==> config.mk <==
export PLATFORM = ihp-sg13g2
export DESIGN_NAME = gpio_axi_wr_slave
export DESIGN_NICKNAME = d
export VERILOG_FILES = /design/src/rtl/gpio_pkg.sv /design/src/rtl/gpio_wr_regfile.sv /design/src/rtl/gpio_axi_wr_slave.sv
export SDC_FILE = /design/constraint.sdc
export NUM_CORES = 1
export LEC_CHECK = 0
export BUFFER_PORTS_ARGS = -buffer_cell sg13g2_buf_2
export CAP_MARGIN = 20
export CORE_MARGIN = 18
export CORE_UTILIZATION = 46
export CTS_CLUSTER_SIZE = 5
export DETAILED_ROUTE_END_ITERATION = 7
export GPL_ROUTABILITY_DRIVEN = 0
export PLACE_DENSITY_LB_ADDON = 0.1
export SLEW_MARGIN = 20
export SYNTH_ARGS = -nofsm -noshare
export SYNTH_HDL_FRONTEND = slang
export SYNTH_SLANG_ARGS = --single-unit
==> constraint.sdc <==
create_clock -name clock -period 1.2 [get_ports clock]
set_input_delay 0.18 -clock clock [delete_from_list [all_inputs] [get_ports clock]]
set_output_delay 0.18 -clock clock [all_outputs]
set_load 0.1 [all_outputs]
==> src/rtl/gpio_pkg.sv <==
// Shared definitions for the GPIO AXI4-Lite write slave.
//   - Register index constants for the write register map
//   - AXI write response codes
//   - Write-channel FSM state type
//   - Helper that expands byte strobes into a per-bit write mask
package gpio_pkg;

   localparam logic [31:0] IDX_DATA = 32'd0;
   localparam logic [31:0] IDX_DIR  = 32'd1;
   localparam logic [31:0] IDX_SET  = 32'd2;
   localparam logic [31:0] IDX_CLR  = 32'd3;

   localparam logic [1:0] RESP_OKAY   = 2'b00;
   localparam logic [1:0] RESP_SLVERR = 2'b10;

   typedef enum logic [2:0] {
      StIdle,
      StWaitW,
      StWaitAw,
      StExec,
      StResp
   } gpio_state_e;

   // Every bit of byte lane b follows strobe bit b.
   function automatic logic [31:0] strb_mask(input logic [3:0] strb);
      logic [31:0] mask;
      mask = '0;
      for (int b = 0; b < 4; b++) begin
         mask[b*8 +: 8] = {8{strb[b]}};
      end
      return mask;
   endfunction

endpackage

==> src/rtl/gpio_wr_regfile.sv <==
// GPIO output-data and direction registers.
// Applies a strobe-masked DATA/DIR/SET/CLR operation when we_i is high for
// one cycle; the result is visible on the outputs the following cycle.
// Ports:
//   clock, reset   system clock, synchronous active-high reset
//   we_i           one-cycle write enable (valid index only)
//   op_i           low two bits of the register index
//   data_i         raw write data (only [NPINS-1:0] used)
//   strb_i         byte strobes
//   gpio_out_o     output-data register
//   gpio_oe_o      direction register (1 = drive)
module gpio_wr_regfile
   import gpio_pkg::*;
#(
   parameter int unsigned NPINS = 8
) (
   input  logic             clock,
   input  logic             reset,
   input  logic             we_i,
   input  logic [1:0]       op_i,
   input  logic [31:0]      data_i,
   input  logic [3:0]       strb_i,
   output logic [NPINS-1:0] gpio_out_o,
   output logic [NPINS-1:0] gpio_oe_o
);

   logic [NPINS-1:0] gpio_out_q, gpio_out_d;
   logic [NPINS-1:0] gpio_oe_q, gpio_oe_d;
   logic [31:0]      mask_full;
   logic [NPINS-1:0] mask;
   logic [NPINS-1:0] wdata;
   logic [NPINS-1:0] wbits;

   assign mask_full = strb_mask(strb_i);
   assign mask      = mask_full[NPINS-1:0];
   assign wdata     = data_i[NPINS-1:0];
   // Data bits that are both strobed and set.
   assign wbits     = wdata & mask;

   // Bits above NPINS are intentionally ignored.
   logic unused_bits;
   assign unused_bits = ^{mask_full, data_i};

   always_comb begin
      gpio_out_d = gpio_out_q;
      gpio_oe_d  = gpio_oe_q;
      if (we_i) begin
         unique case (op_i)
            IDX_DATA[1:0]: gpio_out_d = (gpio_out_q & ~mask) | wbits;
            IDX_DIR[1:0]:  gpio_oe_d  = (gpio_oe_q & ~mask) | wbits;
            IDX_SET[1:0]:  gpio_out_d = gpio_out_q | wbits;
            IDX_CLR[1:0]:  gpio_out_d = gpio_out_q & ~wbits;
            default:       gpio_out_d = gpio_out_q;
         endcase
      end
   end

   always_ff @(posedge clock) begin
      if (reset) begin
         gpio_out_q <= '0;
         gpio_oe_q  <= '0;
      end else begin
         gpio_out_q <= gpio_out_d;
         gpio_oe_q  <= gpio_oe_d;
      end
   end

   assign gpio_out_o = gpio_out_q;
   assign gpio_oe_o  = gpio_oe_q;

endmodule

==> src/rtl/gpio_axi_wr_slave.sv <==
// AXI4-Lite write-channel slave for the GPIO peripheral.
// Accepts AW and W in either order (or together), executes one register
// write in a single EXEC cycle, then holds the B response until accepted.
// One transaction in flight at a time.
// Ports:
//   clock, reset                 system clock, synchronous active-high reset
//   AWvalid/AWready/AWaddr       write-address channel (index = AWaddr[IDX_BITS-1:0])
//   Wvalid/Wready/Wdata/Wstrb    write-data channel
//   Bvalid/Bready/Bresp          write-response channel
//   gpio_out, gpio_oe            GPIO output-data and direction registers
//   wr_pulse                     one-cycle strobe when a register is updated
module gpio_axi_wr_slave
   import gpio_pkg::*;
#(
   parameter int unsigned NPINS    = 8,
   parameter int unsigned IDX_BITS = 3
) (
   input  logic             clock,
   input  logic             reset,
   input  logic             AWvalid,
   output logic             AWready,
   input  logic [31:0]      AWaddr,
   input  logic             Wvalid,
   output logic             Wready,
   input  logic [31:0]      Wdata,
   input  logic [3:0]       Wstrb,
   output logic             Bvalid,
   input  logic             Bready,
   output logic [1:0]       Bresp,
   output logic [NPINS-1:0] gpio_out,
   output logic [NPINS-1:0] gpio_oe,
   output logic             wr_pulse
);

   gpio_state_e         state_q, state_d;
   logic [IDX_BITS-1:0] idx_q, idx_d;
   logic [31:0]         data_q, data_d;
   logic [3:0]          strb_q, strb_d;
   logic                bvalid_q, bvalid_d;
   logic [1:0]          bresp_q, bresp_d;
   logic                reg_we;
   logic [31:0]         idx_ext;
   logic                idx_valid;

   assign idx_ext   = 32'(idx_q);
   assign idx_valid = (idx_ext <= IDX_CLR);

   // Address bits above the index alias by design.
   logic unused_addr;
   assign unused_addr = ^AWaddr;

   // Readies decode registered state only, forced low during reset.
   assign AWready = !reset && ((state_q == StIdle) || (state_q == StWaitAw));
   assign Wready  = !reset && ((state_q == StIdle) || (state_q == StWaitW));

   always_comb begin
      state_d  = state_q;
      idx_d    = idx_q;
      data_d   = data_q;
      strb_d   = strb_q;
      bvalid_d = bvalid_q;
      bresp_d  = bresp_q;
      reg_we   = 1'b0;
      wr_pulse = 1'b0;
      unique case (state_q)
         StIdle: begin
            if (AWvalid && Wvalid) begin
               idx_d   = AWaddr[IDX_BITS-1:0];
               data_d  = Wdata;
               strb_d  = Wstrb;
               state_d = StExec;
            end else if (AWvalid) begin
               idx_d   = AWaddr[IDX_BITS-1:0];
               state_d = StWaitW;
            end else if (Wvalid) begin
               data_d  = Wdata;
               strb_d  = Wstrb;
               state_d = StWaitAw;
            end
         end
         StWaitW: begin
            if (Wvalid) begin
               data_d  = Wdata;
               strb_d  = Wstrb;
               state_d = StExec;
            end
         end
         StWaitAw: begin
            if (AWvalid) begin
               idx_d   = AWaddr[IDX_BITS-1:0];
               state_d = StExec;
            end
         end
         StExec: begin
            reg_we   = idx_valid;
            wr_pulse = idx_valid;
            bresp_d  = idx_valid ? RESP_OKAY : RESP_SLVERR;
            bvalid_d = 1'b1;
            state_d  = StResp;
         end
         StResp: begin
            if (Bready) begin
               bvalid_d = 1'b0;
               state_d  = StIdle;
            end
         end
         default: state_d = StIdle;
      endcase
   end

   always_ff @(posedge clock) begin
      if (reset) begin
         state_q  <= StIdle;
         idx_q    <= '0;
         data_q   <= '0;
         strb_q   <= '0;
         bvalid_q <= 1'b0;
         bresp_q  <= RESP_OKAY;
      end else begin
         state_q  <= state_d;
         idx_q    <= idx_d;
         data_q   <= data_d;
         strb_q   <= strb_d;
         bvalid_q <= bvalid_d;
         bresp_q  <= bresp_d;
      end
   end

   assign Bvalid = bvalid_q;
   assign Bresp  = bresp_q;

   gpio_wr_regfile #(
      .NPINS (NPINS)
   ) u_regfile (
      .clock      (clock),
      .reset      (reset),
      .we_i       (reg_we),
      .op_i       (idx_ext[1:0]),
      .data_i     (data_q),
      .strb_i     (strb_q),
      .gpio_out_o (gpio_out),
      .gpio_oe_o  (gpio_oe)
   );

endmodule

==> results.ini, run 1 <==
[floorplanning]
initial_core_util_pct=48.8
die_w_um=116
core-area_um2=6020
die_area_um2=13400
tapCellCount=0
die_h_um=116
io_pins=95
row_count=20

[route]
totalWireLength_mm=5.38
routedWlPerCell_um=20.5
vias=1331
antenna_violating_nets_post_route=0
first_pass_iters=4
first_iter_violations=51
drc=0
via_per_inst=5.08

[synthesis]
synth_top_area_cell=dfrbpq_1
syn_avg_cell_area_um2=16.8
synth_cell_type_count=24
ys_seq_area_share_pct=55.0
netlist_top_cells_count=33 x dfrbpq_1, 24 x a21oi_1, 21 x nand2b_1
synth.top_cells.by_area=dfrbpq_1 55%, a21oi_1 7.4%, nand2b_1 6.5%
ys.flop_type=dfrbpq_1
synth_top_area_share_pct=55.0
synthesis.area_um2=2940
yosysWarnings=1
synth.ff_latch_count=33
syn-instance-count=175
synth.most_common_cell=dfrbpq_1

[clock_tree]
numCtsBuffers=9
cts_hold_buf=0
cts_tree=built
h-tree-depth=3
cts-root-buf=buf_4
clk_latency_ns=0.22
numClockSinks=33
clock_path_buffers=2
clkTransAtPathRegs_ns=0.04

[setup_path]
cp_slowest_cell=dfrbpq_2
worst_setup_path_start_kind=register
cp.depth=4
worst_r2r_path_depth=5
worstSetupPathType=reg2out
crit_arrival_ns=0.94
cp-end-kind=output port
critPathMaxFanout=8
cpPeakStageDelay_ns=0.22
crit_required_ns=1.02
cp.buffers_inverters=2
path_cells=buf_1 > or2_1 > nor2_2 > buf_16
critPathTopFamily=simple AND/OR/NAND/NOR gates

[layout]
diodes=0
syn_to_final_growth_pct=28.3
fin_area_um2=3770
nets=330
layout-drive-gt1-share_pct=20.6

[sta]
grt_setup_unrepaired=no
tightest_slew_ns=0.215
final_max_slew_viol_count=0
drv_fanout=0
hold_viol=0
relSlewSlack_pct=91.4
final.setup_skew_ns=0.00236
setup_ws_ns=0.0766
fmax_mhz=890
period_needed_ns=1.12
finalSetupViolations=0
finalCritPeriodShare_pct=93.6
final.setup.tns_ns=0

[grt]
grt_use_total_pct=5.98
grt_use_metal3_pct=9.13
metal2_usage_pct=15.6
grt.busiest_layer=Metal2
grt_max_degree=9
grt_pass1_wl_mm=8.86
gr-usage-metal4_pct=0
grt_overflow=0
first_global_vias=1455
antenna_found_initial=0

[placed_design]
dpl_worst_slack_ns=0.102
placed_area_um2=3590
dpl.hpwl_mm=4.23
port_buffers=37

[power]
internal-power_uw=2050
power_frac_comb_pct=15.5
p_sw_uw=550
p_seq_share_pct=62.7
power.share.clock_pct=21.7
p_leak_uw=0.160
irDropWorstVdd_mv=3.49
p_per_area_nw_per_um2=688
switching_share_pct=21.2

[job]
maxCapViolCount=0

[min_path]
holdPathStages=3
worstHoldPathType=in2reg

[outcome]
run_status=completed

## layer usage
layer	wire length, um	vias to the layer above
Metal1	-	739
Metal3	2290	10
Metal5	0	-
Metal2	3040	582
Metal4	53	0
## registers in the layout, indices dropped and copies added, names as in the netlist
signal	cells
data_q	8
u_regfile.gpio_oe_o	8
u_regfile.gpio_out_o	8
idx_q	3
state_q	3
Bresp	1
Bvalid	1
strb_q	1
## layout by cell type, fill, tap and decap left out, types with 10 or more instances in the layout
| master | netlist | routed |
|---|---|---|
| nand2b_1 | 21 | 21 |
| buf_2 | 2 | 36 |
| tiehi | 1 | 33 |
| inv_1 | 10 | 17 |
| o21ai_1 | 11 | 11 |
| nand2_1 | 20 | 20 |
| dfrbpq_1 | 33 | 31 |
| buf_4 | 1 | 10 |
| nor2b_1 | 11 | 11 |
| a21oi_1 | 24 | 24 |
## worst min-delay path: stages
cell and delay (ns):
buf_2 0.06, nand2_1 0.03, a21oi_1 0.05
## path summary, 6_finish.rpt
path | from | endpoint | slack, ns
setup / recovery | state_q[2] | AWready | 0.08
hold / removal | AWaddr[1] | idx_q[1] | 0.13
setup reg to reg | state_q[1] | u_regfile.gpio_oe_o[7] | 0.13
hold reg to reg | u_regfile.gpio_out_o[0] | u_regfile.gpio_out_o[0] | 0.31
## power groups by stage
| stage | clock network [uW] | logic [uW] | registers, uW |
|---|---|---|---|
| 2_1_floorplan | 0 | 255 | 1650 |
| 3_3_place_gp | 0 | 385 | 1640 |
| 3_5_place_dp | 0 | 395 | 1640 |
| 4_1_cts | 580 | 397 | 1620 |
| 5_1_grt | 631 | 437 | 1640 |
| 6_report | 564 | 403 | 1630 |
## cell families after synthesis
| kind of cell | share of synthesized area (%) |
|---|---|
| simple gates | 21.9 |
| compound gates | 11.8 |
| flops | 55.0 |
| buf+inv | 5.25 |
| mux | 5.56 |
| other cells | 0.494 |
## stage by stage
stage	utilization (%)	hold WS, ns	total power, uW	std cells
after floorplan	-	0.282	1900	207
after CTS	62.3	0.122	2600	262
final	62.6	0.129	2600	262
after global placement	59.5	0.292	2020	246
after detailed placement	59.5	0.301	2040	246
after global routing	62.6	0.116	2700	262
## cell type report
type | instances | area, um2
Clock buffer | 9 | 131
Tie cell | 34 | 247
Inverter | 10 | 54.4
Multi-Input combinational cell | 120 | 1160
Clock inverter | 7 | 38.1
Timing Repair Buffer | 49 | 521
Fill cell | 317 | 2250
Sequential cell | 33 | 1620
## repair_timing
item	CTS	global route
setup buffers	0	0
gates resized for setup	0	5
setup endpoints to repair	2	3
hold endpoints to repair	0	0
Note: power is estimated with default switching activity, not from simulation.
==> inputs of run 2 (changes only) <==
Settings changed: CELL_PAD_IN_SITES_DETAIL_PLACEMENT set to 0, CELL_PAD_IN_SITES_GLOBAL_PLACEMENT set to 2, CORE_UTILIZATION 46 to 28, TNS_END_PERCENT set to 1.
==> results.ini, run 2 (synthesized netlist as in run 1, its figures left out) <==
[setup_path]
worstSetupPathType=reg2out
crit_required_ns=1.02
cp-end-kind=output port
critPathMaxFanout=8
worst_setup_path_start_kind=register
crit_arrival_ns=0.94

[sta]
grt_setup_unrepaired=yes
setup_ws_ns=0.0827
finalSetupViolations=0
tightest_slew_ns=0.217
drv_fanout=0
fmax_mhz=895
final.setup_skew_ns=0.00210
finalCritPeriodShare_pct=93.1
final_max_slew_viol_count=0
hold_viol=0
period_needed_ns=1.12
relSlewSlack_pct=91.3
holdWs_ns=0.123

[placed_design]
dpl_worst_slack_ns=0.0881
dpl.hpwl_mm=4.39
numPlacedInstances=250
port_buffers=37

[clock_tree]
numClockSinks=33
cts_hold_buf=0
cts-root-buf=buf_4
clk_latency_ns=0.22
postCtsSetupBuffers=0
h-tree-depth=3
ctsResizeCount=1
cts_tree=built
clock_path_buffers=2
clkTransAtPathRegs_ns=0.04
numCtsBuffers=9

[layout]
layout-drive-gt1-share_pct=18.8
diodes=0
layout_commonest_cell=buf_2
syn_to_final_growth_pct=28.5
layout_common_cells=36 x buf_2, 33 x dfrbpq_1, 33 x tiehi, 24 x a21oi_1, 21 x nand2b_1
nets=334
fill_cells=662
final_cells=266
final_util_pct=37.8

[floorplanning]
initial_core_util_pct=29.4
die_w_um=138
die_h_um=138
io_pins=95
core-area_um2=10000
tapCellCount=0
die_area_um2=19200
row_count=26

[grt]
grt_max_degree=9
grt_use_total_pct=4.30
grt_overflow=0
antenna_found_initial=0
grt_pass1_wl_mm=9.01
first_global_vias=1411

[power]
internal-power_uw=2030
p_seq_share_pct=62.8
p_per_area_nw_per_um2=684
p_leak_uw=0.402
irDropWorstVdd_mv=5.06
finalPower_uw=2580
p_sw_uw=551
power_frac_comb_pct=15.1
power.share.clock_pct=22.2
switching_share_pct=21.3

[route]
first_iter_violations=48
via_per_inst=4.98
first_pass_iters=4
routedWlPerCell_um=21.2
drc=0
antenna_violating_nets_post_route=0
totalWireLength_mm=5.64
vias=1324

[outcome]
run_status=completed

[job]
maxCapViolCount=0

[min_path]
worstHoldPathType=in2reg

==> run 2: worst paths after layout <==
check / cells after the start / start / to / slack [ns]
worst max register to register: 5 / state_q[1] / u_regfile.gpio_oe_o[0] / 0.11
worst min register to register: 2 / Bvalid / Bvalid / 0.30
worst max-delay path: 3 / state_q[1] / wr_pulse / 0.08
worst min-delay path: 3 / Wdata[7] / data_q[7] / 0.12
==> run 2: final cells by class <==
cell class / instances / area [um2] / area share, %
Clock buffer: 9 / 131 / 3.46
Clock inverter: 7 / 38.1 / 1.01
Inverter: 10 / 54.4 / 1.44
Multi-Input combinational cell: 120 / 1160 / 30.6
Sequential cell: 33 / 1620 / 42.8
Tie cell: 34 / 247 / 6.54
Timing Repair Buffer: 53 / 533 / 14.1
==> run 2: critical path, cell delays in order (launching register included) <==
cell,delay (ns)
dfrbpq_1,0.26
and2_2,0.17
and2_1,0.11
buf_4,0.17
==> run 2: per-layer routing <==
metal   track usage [%]  up-vias  wire length, um
Metal5                0        -                0
Metal4                0        0               28
Metal3             6.59        6             2480
Metal2             11.2      567             3130
Metal1                -      751                -
==> run 2: metrics by stage <==
step | area [um2] | setup TNS [ns]
after global routing | 3780 | -0.00710
after floorplan | 3170 | 0
after global placement | 3600 | 0
final | 3780 | 0
after CTS | 3770 | 0
after detailed placement | 3600 | 0
==> run 2: power by group through the flow <==
| stage | registers, uW | logic (uW) | clock network [uW] |
|---|---|---|---|
| floorplan | 1650 | 255 | 0 |
| global route | 1630 | 426 | 644 |
| finish | 1620 | 389 | 573 |
| detailed placement | 1640 | 391 | 0 |
| global placement | 1640 | 394 | 0 |
| CTS | 1620 | 394 | 598 |
==> inputs of run 3 (changes only) <==
==> constraint.sdc (replaced) <==
create_clock -name clock -period 1.2 [get_ports clock]
set_input_delay 0.12 -clock clock [delete_from_list [all_inputs] [get_ports clock]]
set_output_delay 0.12 -clock clock [all_outputs]
set_load 0.1 [all_outputs]
==> results.ini, run 3 (synthesized netlist as in run 1, its figures left out) <==
[grt]
first_global_vias=1440
antenna_found_initial=0
grt_overflow=0
grt_pass1_wl_mm=9.30
grt_use_total_pct=4.43
grt_max_degree=9

[layout]
nets=333
diodes=0
fill_cells=693
layout_commonest_cell=buf_2
layout-drive-gt1-share_pct=20.0
fin_area_um2=3700
syn_to_final_growth_pct=25.8
final_util_pct=37.0
layout_common_cells=40 x buf_2, 33 x tiehi, 32 x dfrbpq_1, 24 x a21oi_1, 21 x nand2b_1

[floorplanning]
io_pins=95
die_area_um2=19200
core-area_um2=10000
die_h_um=138
initial_core_util_pct=29.4
row_count=26
die_w_um=138
tapCellCount=0

[route]
top_layer=Metal4
metal3_length_mm=2.53
routedWlPerCell_um=21.6
dr_wl_metal4_um=9
totalWireLength_mm=5.73
first_pass_iters=4
first_iter_violations=63
drc=0
via_per_inst=4.97
wl_metal2_mm=3.19
vias=1316
antenna_violating_nets_post_route=0

[clock_tree]
numClockSinks=33
cts-root-buf=buf_4
clk_latency_ns=0.23
cts_hold_buf=0
clock_path_buffers=2
numCtsBuffers=9
cts_tree=built
clkTransAtPathRegs_ns=0.04
h-tree-depth=3

[min_path]
worstHoldStart=Wdata[6]
worstHoldPathType=in2reg

[setup_path]
path_cells=and2_2 > nand4_1 > buf_2 > buf_1 > mux2_1 > nor2b_1
worstReg2RegStart=state_q[1]
crit_required_ns=1.30
startpoint=state_q[1]
cp_slowest_cell=dfrbpq_2
critPathMaxFanout=8
worstSetupPathType=reg2reg
worst_setup_path_start_kind=register
crit_arrival_ns=1.19
cp-end-kind=register
cpPeakStageDelay_ns=0.23

[sta]
hold_viol=0
tightest_slew_ns=0.217
final_max_slew_viol_count=0
final.setup_skew_ns=0.00389
grt_setup_unrepaired=no
finalCritPeriodShare_pct=91.1
fmax_mhz=914
finalSetupViolations=0
holdWs_ns=0.0600
period_needed_ns=1.09
relSlewSlack_pct=91.3
drv_fanout=0

[job]
maxCapViolCount=0

[outcome]
run_status=completed

[power]
p_leak_uw=0.398
irDropWorstVdd_mv=3.67
p_per_area_nw_per_um2=689

[placed_design]
dpl.hpwl_mm=4.40
placed_area_um2=3510
port_buffers=37

run 3: worst max-delay path, delay by kind of cell (launching register included):
family / cells / cell delay (ns)
multiplexers: 1 / 0.16
buffers and inverters: 2 / 0.24
flip-flops: 1 / 0.23
AND/OR/NAND/NOR: 3 / 0.35
run 3: worst paths after layout:
path	cells past startpoint	endpoint	slack (ns)
max	6	u_regfile.gpio_oe_o[5]	0.11
min	3	data_q[6]	0.06
min reg2reg	2	Bvalid	0.31
max reg2reg	6	u_regfile.gpio_oe_o[5]	0.11
run 3: power breakdown:
| part | internal (uW) | switching (uW) |
|---|---|---|
| logic | 127 | 217 |
| registers | 1580 | 48.2 |
| clock network | 292 | 286 |
| total | 2000 | 551 |
run 3: per-stage QoR:
stage	cells	setup WS, ns	setup TNS (ns)	total power, uW
after floorplan	207	0.0739	0	1900
after global placement	248	-0.0319	-0.172	1990
after detailed placement	248	0.00499	0	1990
after CTS	264	0.00163	0	2570
after global routing	265	0.0210	0	2680
final	265	0.106	0	2550
run 3: timing repair:
action / in CTS / in global routing
gates resized for setup: 0 / 3
pin swaps: 1 / 1
setup buffers: 0 / 1
setup endpoints to repair: 5 / 9
run 3: layout make-up:
class | count | area (um2) | area share [%]
sequential | 33 | 1620 | 43.8
timing repair buffer | 52 | 450 | 12.2
tie | 34 | 247 | 6.67
inverter | 10 | 54.4 | 1.47
clock buffer | 9 | 131 | 3.53
multi-input combinational | 120 | 1160 | 31.4
clock inverter | 7 | 38.1 | 1.03
run 3: layer usage:
layer   global-route usage [%]  up-vias
Metal4                       0        0
Metal5                       0        -
Metal2                    11.6      566
Metal3                    6.72        4
Metal1                       -      746
